### src/rtl/video_timing_gen_pkg.sv
// Shared raster-timing types, the 720p60 timing set, and derived line/frame sizes.
package video_timing_gen_pkg;

    typedef logic signed [11:0] coord_t;

    typedef struct packed {
        int h_active;
        int h_fp;
        int h_sync;
        int h_bp;
        int v_active;
        int v_fp;
        int v_sync;
        int v_bp;
    } video_timing_t;

    localparam video_timing_t VT_720P60 = '{
        h_active: 1280, h_fp: 110, h_sync: 40, h_bp: 220,
        v_active: 720,  v_fp: 5,   v_sync: 5,  v_bp: 20
    };

    function automatic int h_blank(input video_timing_t vt);
        return vt.h_fp + vt.h_sync + vt.h_bp;
    endfunction

    function automatic int h_total(input video_timing_t vt);
        return vt.h_active + h_blank(vt);
    endfunction

    function automatic int v_blank(input video_timing_t vt);
        return vt.v_fp + vt.v_sync + vt.v_bp;
    endfunction

    function automatic int v_total(input video_timing_t vt);
        return vt.v_active + v_blank(vt);
    endfunction

endpackage

### src/rtl/video_timing_gen_wrap_counter.sv
// Signed counter stepping MIN..MAX under enable, with a combinational next value and wrap pulse.
module video_timing_gen_wrap_counter
    import video_timing_gen_pkg::*;
#(
    parameter int MIN = 0,
    parameter int MAX = 1
) (
    input  logic             clk,
    input  logic             rst,
    input  logic             en,
    output logic signed [11:0] next,
    output logic             wrap
);

    coord_t count;

    always_comb begin
        wrap = en && (count == coord_t'(MAX));
        next = count;
        if (wrap) begin
            next = coord_t'(MIN);
        end else if (en) begin
            next = count + coord_t'(1);
        end
    end

    // Parked on MAX so the first enabled cycle wraps straight into the frame start.
    always_ff @(posedge clk or posedge rst) begin
        if (rst) begin
            count <= coord_t'(MAX);
        end else begin
            count <= next;
        end
    end

endmodule

### src/rtl/video_timing_gen.sv
// Raster timing generator: signed coordinates, active flag, syncs and frame/line strobes,
// all registered from next-state counter values so every output describes the same pixel.
module video_timing_gen
    import video_timing_gen_pkg::*;
#(
    parameter int H_ACTIVE = VT_720P60.h_active,
    parameter int H_FP     = VT_720P60.h_fp,
    parameter int H_SYNC   = VT_720P60.h_sync,
    parameter int H_BP     = VT_720P60.h_bp,
    parameter int V_ACTIVE = VT_720P60.v_active,
    parameter int V_FP     = VT_720P60.v_fp,
    parameter int V_SYNC   = VT_720P60.v_sync,
    parameter int V_BP     = VT_720P60.v_bp,
    parameter bit SYNC_POS = 1'b1
) (
    input  logic               pixel_clk,
    input  logic               rst,
    input  logic               en,
    output logic signed [11:0] hpos,
    output logic signed [11:0] vpos,
    output logic               active,
    output logic               hsync,
    output logic               vsync,
    output logic               fsync,
    output logic               lsync,
    output logic [15:0]        frame_cnt
);

    localparam video_timing_t VT = '{
        h_active: H_ACTIVE, h_fp: H_FP, h_sync: H_SYNC, h_bp: H_BP,
        v_active: V_ACTIVE, v_fp: V_FP, v_sync: V_SYNC, v_bp: V_BP
    };
    localparam int H_BLANK_C = h_blank(VT);
    localparam int H_TOTAL_C = h_total(VT);
    localparam int V_BLANK_C = v_blank(VT);
    localparam int V_TOTAL_C = v_total(VT);

    localparam coord_t H_MIN   = coord_t'(-H_BLANK_C);
    localparam coord_t V_MIN   = coord_t'(-V_BLANK_C);
    localparam coord_t HS_LO   = coord_t'(-H_BLANK_C + H_FP);
    localparam coord_t HS_HI   = coord_t'(-H_BLANK_C + H_FP + H_SYNC - 1);
    localparam coord_t VS_LO   = coord_t'(-V_BLANK_C + V_FP);
    localparam coord_t VS_HI   = coord_t'(-V_BLANK_C + V_FP + V_SYNC - 1);
    localparam bit     SYNC_OFF = ~SYNC_POS;

    if (H_TOTAL_C > 2047) begin : g_h_total_chk
        $error("H_TOTAL exceeds the signed 12-bit coordinate range");
    end
    if (V_TOTAL_C > 2047) begin : g_v_total_chk
        $error("V_TOTAL exceeds the signed 12-bit coordinate range");
    end

    coord_t h_next;
    coord_t v_next;
    logic   h_wrap;
    logic   v_wrap;
    logic   frame_start;
    logic   active_n;
    logic   hs_win;
    logic   vs_win;

    video_timing_gen_wrap_counter #(
        .MIN(-H_BLANK_C),
        .MAX(H_ACTIVE - 1)
    ) u_hcnt (
        .clk (pixel_clk),
        .rst (rst),
        .en  (en),
        .next(h_next),
        .wrap(h_wrap)
    );

    video_timing_gen_wrap_counter #(
        .MIN(-V_BLANK_C),
        .MAX(V_ACTIVE - 1)
    ) u_vcnt (
        .clk (pixel_clk),
        .rst (rst),
        .en  (h_wrap),
        .next(v_next),
        .wrap(v_wrap)
    );

    always_comb begin
        frame_start = h_wrap && v_wrap;
        active_n    = !h_next[11] && !v_next[11];
        hs_win      = (h_next >= HS_LO) && (h_next <= HS_HI);
        vs_win      = (v_next >= VS_LO) && (v_next <= VS_HI);
    end

    always_ff @(posedge pixel_clk or posedge rst) begin
        if (rst) begin
            hpos      <= H_MIN;
            vpos      <= V_MIN;
            active    <= 1'b0;
            hsync     <= SYNC_OFF;
            vsync     <= SYNC_OFF;
            fsync     <= 1'b0;
            lsync     <= 1'b0;
            frame_cnt <= '0;
        end else if (en) begin
            hpos      <= h_next;
            vpos      <= v_next;
            active    <= active_n;
            hsync     <= hs_win ? SYNC_POS : SYNC_OFF;
            vsync     <= vs_win ? SYNC_POS : SYNC_OFF;
            fsync     <= frame_start;
            lsync     <= h_wrap;
            frame_cnt <= frame_cnt + 16'(frame_start);
        end else begin
            fsync     <= 1'b0;
            lsync     <= 1'b0;
        end
    end

endmodule

### config.mk
export PLATFORM = asap7
export DESIGN_NAME = video_timing_gen
export DESIGN_NICKNAME = d
export VERILOG_FILES = /design/src/rtl/video_timing_gen_pkg.sv /design/src/rtl/video_timing_gen_wrap_counter.sv /design/src/rtl/video_timing_gen.sv
export SDC_FILE = /design/constraint.sdc
export NUM_CORES = 1
export LEC_CHECK = 0
export ABC_AREA = 1
export BUFFER_PORTS_ARGS = -buffer_cell BUFx4_ASAP7_75t_R
export CELL_PAD_IN_SITES_DETAIL_PLACEMENT = 1
export CELL_PAD_IN_SITES_GLOBAL_PLACEMENT = 1
export CORE_ASPECT_RATIO = 0.7
export CORE_UTILIZATION = 48
export CORNER = TC
export DETAILED_ROUTE_END_ITERATION = 16
export GPL_TIMING_DRIVEN = 0
export PLACE_DENSITY = 0.83
export SETUP_SLACK_MARGIN = 30.0
export SYNTH_ARGS = -nofsm -noshare
export SYNTH_HDL_FRONTEND = slang
export SYNTH_SLANG_ARGS = --single-unit
### constraint.sdc
# times in ps, capacitances in fF
create_clock -name pixel_clk -period 490 [get_ports pixel_clk]
set_input_delay 98 -clock pixel_clk [delete_from_list [all_inputs] [get_ports pixel_clk]]
set_output_delay 98 -clock pixel_clk [all_outputs]
set_load 0.5 [all_outputs]
==> flow_summary.ini, run 1 <==
[run_status]
status = finished clean

[cells_and_area]
fill_cells = 861
final_area_um2 = 70.2
n_antenna_cell = 0
fin_cells = 608
area_growth_syn_to_layout_pct = 20.5
mostFrequentLayoutCells = INVx1 (81), DFFASRHQNx1 (69), TIEHIx1 (69)
final_common_cell = INVx1
drive_gt1_share_pct = 24.7
nets = 540

[synth]
seq_area_frac_synth_pct = 44.9
synth_comb_area_leader = simple AND/OR/NAND/NOR gates
avgSynthCellArea_um2 = 0.142
syn-cell-area_um2 = 58.2
synthCells = 410
synth_area_leaders = DFFASRHQNx1 (45%), NOR2x1 (9.5%), INVx1 (6.2%), NAND2x1 (4.8%), XOR2x2 (3.6%)
ys.flop_type = DFFASRHQNx1
synth_cell_types = 32
synthAdderAreaFrac_pct = 0
synth_top_cell_by_area = DFFASRHQNx1
async_flop_share_pct = 100
synth.top_cell.area_share_pct = 44.9
yosys.area_share.simple_pct = 31.6
ys_warn_count = 1
synth-seq-cells = 69
synth_compound_area_share_pct = 11.4
synth_xor_area_share_pct = 4.13

[timing]
layout_min_cycle_time_ps = 351
fin_skew_ps = 4.62
setup_viol = 0
clock.fmax_mhz = 2850
timing.final.crit_share_pct = 71.7
finalHoldViolations = 0
worst_slew_pin_slew_ps = 94.1
rsz0062_at_grt = false
slew_violations = 0
slew_headroom_pct = 70.6

[floorplan]
die_area_um2 = 170
core_area_um2 = 117
fp.dieW_um = 15.2
rows = 33
io_pins = 48
floorplan.initialDensity_pct = 49.8
dieHeight_um = 11.2

[critical_path]
r2r_slack_ps = 139
crit_path_max_incr_delay_ps = 88
crit_type = register to register
crit_family = simple AND/OR/NAND/NOR gates
cpMaxStageDelayCell = DFFASRHQNx1
cp.arrival_ps = 398
crit_chain = INVx3 -> NOR2x1 -> NAND2x1 -> NOR2x1 -> NAND3x2 -> NOR3x2 -> NAND3x2 -> INVx1 -> NAND2x1 -> OA21x2
worst_ep_required_time_ps = 537
path_max_fanout = 6
critPathBufInv = 2
cp-end-kind = register
cp-start-kind = register

[clock_network]
clk_pin_slew_worst_paths_ps = 23
tritoncts = done
cts_root_buf = BUFx4
postCtsSetupRepairBufs = 0
ctsHoldBuffers = 0
h-tree-depth = 3
postCtsResizedCells = 0
clk_latency_ps = 64
clockBufferDepth = 2
cts_buffers = 9
cts.sinks = 69

[hold_path]
hold_class = input pin to asynchronous set/reset pin

[flow_run]
cap_viol_max_count = 0

[place]
portBuffers = 46
placed_area_um2 = 68.5
hpwl_um = 899
dp.cells = 592
place_congestion = 0.534

[global_route]
grt_pass1_wl_um = 1840
grt_use_total_pct = 8.65
grt_remaining_overflow = 0
grt_max_degree = 28
first_global_vias = 3669

[detailed_routing]
drc = 0
firstDrtPassIters = 4
wl_um = 1130
vias = 3809
wl_per_cell_um = 1.85
drt-initial-drc-count = 112
antenna_left = 0
viasPerCell = 6.26

[power]
finalPower_uw = 456
power.density_nw_per_um2 = 6500
vdd_ir_drop_max_mv = 1.91
p_leak_uw = 0.0528
-- power by group --
part | leakage (µW) | switching, µW | internal [µW]
Clock | 0.00201 | 62.6 | 51.2
Sequential | 0.0121 | 26.9 | 164
Combinational | 0.0387 | 86.0 | 65.1
-- metrics by stage --
step	hold slack [ps]	TNS (ps)	utilization (%)	worst slack [ps]
after floorplan	55.3	0	-	76.2
after global placement	57.5	-719	58.0	-25.6
after detailed placement	58.4	0	58.6	140
after CTS	53.2	0	60.0	139
after global routing	49.5	0	60.0	125
final	52.2	0	60.0	139
-- cell type report --
cell class,count,area [µm²],share of cell area (%)
Timing Repair Buffer,48,5.34,7.60
Buffer,7,0.583,0.831
Sequential cell,69,26.2,37.3
Clock buffer,11,1.27,1.81
Multi-Input combinational cell,245,27.5,39.1
Tie cell,69,3.02,4.30
Inverter,88,4.01,5.71
Tap cell,66,1.92,2.74
Clock inverter,5,0.408,0.582
-- routing by layer --
layer / global-route usage [%] / vias to the layer above / wire length, µm
M7: 0 / - / 0
M6: 0 / 0 / 0
M5: 2.04 / 2 / 24
M4: 2.97 / 35 / 94
M3: 15.8 / 163 / 499
M2: 21.8 / 2177 / 508
M1: - / 1432 / -
-- path summary, 6_finish.rpt --
| kind | to | depth (start not counted) | startpoint |
|---|---|---|---|
| max | frame_cnt[8] | 10 | u_hcnt.count[8] |
| min | vpos[3] | 2 | rst |
| max reg2reg | frame_cnt[8] | 10 | u_hcnt.count[8] |
| min reg2reg | frame_cnt[14] | 1 | frame_cnt[14] |
| max in group asynchronous | u_hcnt.count[5] | 3 | rst |
| min in group pixel_clk | frame_cnt[14] | 1 | frame_cnt[14] |
-- cell usage after synthesis (2+ instances only) --
master	number
INVx3	3
OR4x1	2
AND4x1	3
NAND2x2	9
OR3x1	3
AND2x2	4
OR2x2	4
XOR2x2	13
NOR3x1	7
INVx1	82
NOR2x1	63
AND3x1	11
OAI21x1	14
NAND3x1	12
DFFASRHQNx1	69
AOI21x1	16
NAND3x2	4
OA21x2	6
AO21x1	22
AOI22x1	2
XNOR2x2	2
NAND2x1	32
BUFx2	6
NOR2x2	11
INVx2	3
-- cells by family after synthesis --
kind of cell | after synthesis
xor gates and xnor gates | 15
DFF | 69
other | 1
buffers and inverters | 95
and+or+nand+nor | 168
AOI/OAI and AO/OA | 62
-- flip-flops by register name, summed over array words and instances (netlist names) --
register / cells
u_vcnt.count: 12
vsync: 1
u_hcnt.count: 12
hpos: 12
vpos: 12
active: 1
fsync: 1
lsync: 1
hsync: 1
frame_cnt: 16
No activity file was read; power rests on OpenSTA's default activity.
==> run 2: changes to the inputs <==
Settings changed: CORE_UTILIZATION 48 to 43, PLACE_DENSITY 0.83 to 0.79.
Clock period 490 ps to 319 ps, I/O delays scaled along.
==> run 2 against run 1 <==
  * First-iteration DRC count shrank 12%
  * Count of clock-buffer cells in the layout did not move
  * Core utilization is 2.2 points lower
  * Worst hold slack worse by 29 ps
  * Combinational power up 93%
  * Register-to-register slack lost 130 ps
  * Global-route usage down 0.52 points
  * Clock power increased by 54%
  * Fmax is 14% higher
  * Flip-flop and latch count unchanged
  * Via count rose by 4.6%
  * Design area rose by 8.1%
==> flow_summary.ini, run 2 (same netlist as run 1, synthesis figures left out) <==
[critical_path]
cp-start-kind = register
critPathLaunch = u_hcnt.count[6]
cp-end-kind = register
r2r-start = u_hcnt.count[6]
cp.arrival_ps = 357
path_max_fanout = 6
crit_type = register to register
worst_ep_required_time_ps = 367

[flow_run]
cap_viol_max_count = 0

[power]
power.density_nw_per_um2 = 9910
p_leak_uw = 0.0635
vdd_ir_drop_max_mv = 4.25

[place]
hpwl_um = 866
portBuffers = 46
place_congestion = 0.566

[clock_network]
tritoncts = done
cts_buffers = 9
clk_latency_ps = 64
cts_root_buf = BUFx4
clockBufferDepth = 2
h-tree-depth = 3
cts.sinks = 69
clk_pin_slew_worst_paths_ps = 24

[floorplan]
dieHeight_um = 11.7
floorplan.initialDensity_pct = 44.4
io_pins = 48
rows = 35
die_area_um2 = 187
fp.dieW_um = 15.9
core_area_um2 = 131

[cells_and_area]
seq_area_um2 = 26.2
drive_gt1_share_pct = 34.0
n_antenna_cell = 0
largest_register_ffs = 16
top_register = frame_cnt
fin_util_pct = 57.8
final_common_cell = INVx1
mostFrequentLayoutCells = INVx1 (78), DFFASRHQNx1 (69), TIEHIx1 (69)
multi_input_area_um2 = 28.6
fill_cells = 958
area_growth_syn_to_layout_pct = 30.3
nets = 587

[detailed_routing]
drc = 0
wl_m4_um = 105
m3_length_um = 562
wl_um = 1210
wl_per_cell_um = 1.84
vias = 3986
wl_m2_um = 521
highest_layer = M5
viasPerCell = 6.05
drt-initial-drc-count = 99
antenna_left = 0
firstDrtPassIters = 3

[global_route]
grt_use_total_pct = 8.13
grt_pass1_wl_um = 1900
first_global_vias = 3784
grt_max_degree = 39
grt_remaining_overflow = 0

[timing]
layout_min_cycle_time_ps = 309
timing.final.crit_share_pct = 96.8
setup_tns_ps = 0
finalHoldViolations = 0
setup_viol = 0
worst_slew_pin_slew_ps = 121
clock.fmax_mhz = 3240
fin_skew_ps = 4.67
holdWs_ps = 23.0
rsz0062_at_grt = true
slew_violations = 0
slew_headroom_pct = 62.1

[run_status]
status = finished clean

[hold_path]
hold_class = input pin to asynchronous set/reset pin
-- run 2: report_power, final --
part | internal [µW] | leakage (µW) | switching, µW | total [µW]
logic | 135 | 0.0494 | 157 | 291
registers | 252 | 0.0121 | 32.7 | 285
clock network | 78.7 | 0.00201 | 96.7 | 175
total | 465 | 0.0635 | 286 | 751
-- run 2: cell type report --
type | count | share of cell area (%)
inverter | 88 | 5.34
timing repair buffer | 95 | 12.8
sequential | 69 | 34.5
clock inverter | 5 | 0.538
tie | 69 | 3.98
buffer | 7 | 0.769
multi-input combinational | 245 | 37.7
clock buffer | 11 | 1.67
tap | 70 | 2.69
-- run 2: what timing repair did --
action	4_1_cts	5_1_grt
endpoints found under the hold margin	0	0
setup buffers	35	13
pin swaps	14	23
resized for setup	8	15
endpoints found under the setup margin	34	24
hold buffers	0	0
-- run 2: worst paths after layout --
path / to / slack, ps / cells after the start
setup / recovery: frame_cnt[15] / 10 / 8
hold / removal: frame_cnt[2] / 23 / 2
setup reg to reg: frame_cnt[15] / 10 / 8
hold reg to reg: vpos[6] / 57 / 1
min in group pixel_clk: vpos[6] / 40 / 4
max in group asynchronous: u_hcnt.count[0] / 153 / 3
-- run 2: critical path: stages, from the launching register on --
cell         delay [ps]
DFFASRHQNx1          73
NOR2x2               31
NAND2x1              21
NOR2x1               21
NAND3x2              27
NOR3x2               27
NAND3x2              26
NOR3x1               24
XOR2x2               39
-- run 2: per-stage QoR --
| stage | setup WS [ps] | area (µm²) | total power (µW) | std cells |
|---|---|---|---|---|
| final | 10.2 | 75.9 | 751 | 659 |
| after global routing | -0.624 | 75.9 | 778 | 659 |
| after CTS | 12.3 | 73.8 | 739 | 646 |
| after detailed placement | -26.2 | 68.6 | 533 | 595 |
| after global placement | -21.5 | 68.1 | 527 | 594 |
| after floorplan | -0.209 | 61.4 | 475 | 478 |
-- run 2: metal layers --
metal / GRT usage [%] / up-vias
M1: - / 1526
M2: 20.8 / 2253
M3: 14.6 / 179
M4: 3.27 / 28
M5: 1.41 / 0
M6: 0 / 0
M7: 0 / -
==> run 3: changes to the inputs <==
Settings changed: GPL_TIMING_DRIVEN 0 to 1.
==> run 3 against run 2 <==
  * Core utilization increased by 1.1 points
  * Register-to-register slack is essentially flat
  * Combinational power grew 2%
  * Worst hold slack improved by 2.5 ps
  * Flip-flop and latch count stayed put
  * Final cell count increased by 2.3%
==> flow_summary.ini, run 3 (same netlist as run 1, synthesis figures left out) <==
[detailed_routing]
drt-initial-drc-count = 85
antenna_left = 0
drc = 0
wl_m2_um = 541
viasPerCell = 6.05
wl_per_cell_um = 1.89
firstDrtPassIters = 4
wl_m4_um = 119
vias = 4076
wl_um = 1270
m3_length_um = 587

[critical_path]
cp-start-kind = register
reg2reg_to = vsync
crit_path_max_incr_delay_ps = 79
crit_chain = NOR2x2 -> NAND2x2 -> NOR2x2 -> NAND2x2 -> BUFx6f -> NOR2x1 -> NAND2x1 -> AOI21x1 -> NOR2x1 -> NAND3x1 -> OAI21x1
crit_family = simple AND/OR/NAND/NOR gates
path_max_fanout = 5
critPathBufInv = 1
cpMaxStageDelayCell = DFFASRHQNx1
cp.arrival_ps = 357
cp-end-kind = register
r2r_slack_ps = 11
crit_type = register to register
r2r-start = u_hcnt.count[0]
reg2regPathDepth = 11
worst_ep_required_time_ps = 368

[clock_network]
clockBufferDepth = 2
clk_pin_slew_worst_paths_ps = 24
h-tree-depth = 3
cts_root_buf = BUFx4
cts_buffers = 9
cts.sinks = 69
clk_latency_ps = 64
tritoncts = done

[cells_and_area]
mostFrequentLayoutCells = INVx1 (75), DFFASRHQNx1 (69), TIEHIx1 (69)
final_area_um2 = 77.3
area_growth_syn_to_layout_pct = 32.8
fin_util_pct = 59.0
drive_gt1_share_pct = 35.9
seq_area_um2 = 26.2
multi_input_area_um2 = 28.5
n_antenna_cell = 0
largest_register_ffs = 16
nets = 602
fill_cells = 965
top_register = frame_cnt
final_common_cell = INVx1

[power]
power.density_nw_per_um2 = 9980
p_leak_uw = 0.0676
finalPower_uw = 771
vdd_ir_drop_max_mv = 3.94

[timing]
layout_min_cycle_time_ps = 308
finalHoldViolations = 0
timing.final.crit_share_pct = 96.6
clock.fmax_mhz = 3240
slew_violations = 0
rsz0062_at_grt = true
slew_headroom_pct = 62.2
fin_skew_ps = 4.63
worst_slew_pin_slew_ps = 121
setup_viol = 0

[floorplan]
dieHeight_um = 11.7
core_area_um2 = 131
floorplan.initialDensity_pct = 44.4
die_area_um2 = 187
rows = 35
io_pins = 48
fp.dieW_um = 15.9

[flow_run]
cap_viol_max_count = 0

[global_route]
grt_max_degree = 36
grt_use_total_pct = 8.30
grt_pass1_wl_um = 1960
first_global_vias = 3967
grt_remaining_overflow = 0

[place]
hpwl_um = 900
placed_area_um2 = 69.5
place_congestion = 0.583
portBuffers = 47

[run_status]
status = finished clean

[hold_path]
hold_class = input pin to asynchronous set/reset pin
run 3: where the power goes:
part / total (µW) / internal, µW / switching (µW)
Sequential: 286 / 252 / 34.2
Clock: 187 / 90.6 / 96.1
Combinational: 298 / 139 / 159
run 3: worst max-delay path by stage:
stage	startpoint	to	slack, ps	cells after the start
6_report	u_hcnt.count[0]	vsync	11	11
5_1_grt	u_hcnt.count[5]	frame_cnt[14]	2	9
4_1_cts	u_hcnt.count[1]	frame_cnt[15]	11	8
3_5_place_dp	en	hsync	-2	10
3_3_place_gp	en	hsync	3	10
2_1_floorplan	u_hcnt.count[8]	frame_cnt[15]	-0.2	9
run 3: layout make-up:
class,instances,share of cell area [%]
multi-input cells,245,36.9
flip-flops and latches,69,33.8
repair buffers,117,15.1
inverters,88,5.28
tie cells,69,3.90
well taps,70,2.64
clock buffers,12,1.90
clock inverters,4,0.453
run 3: metal layers:
| layer | GRT usage (%) | vias up | share of wire [%] |
|---|---|---|---|
| M1 | - | 1554 | - |
| M2 | 21.2 | 2297 | 43 |
| M3 | 15.2 | 198 | 46 |
| M4 | 2.82 | 27 | 9.4 |
| M5 | 1.73 | 0 | 1.8 |
| M6 | 0 | 0 | 0 |
| M7 | 0 | - | 0 |
run 3: stage by stage:
| stage | cells | hold WS, ps | setup TNS [ps] | setup slack [ps] |
|---|---|---|---|---|
| floorplan | 478 | 55.3 | -0.209 | -0.209 |
| global placement | 607 | 57.0 | 0 | 2.75 |
| detailed placement | 607 | 58.3 | -2.35 | -2.35 |
| CTS | 655 | 21.7 | 0 | 10.7 |
| global route | 674 | 21.9 | 0 | 1.52 |
| finish | 674 | 25.5 | 0 | 10.8 |
run 3: repair_timing:
action,in CTS,in global routing
setup buffers,32,19
setup endpoints to repair,22,32
pin swaps,29,22
hold buffers,0,0
resized for setup,10,16
run 3: worst reg2reg max path, delay by kind of cell (launching register included):
family,cells,stage delay [ps]
AO/OA/AOI/OAI,2,28
buffers and inverters,1,25
flip-flops,1,79
AND/OR/NAND/NOR,8,162
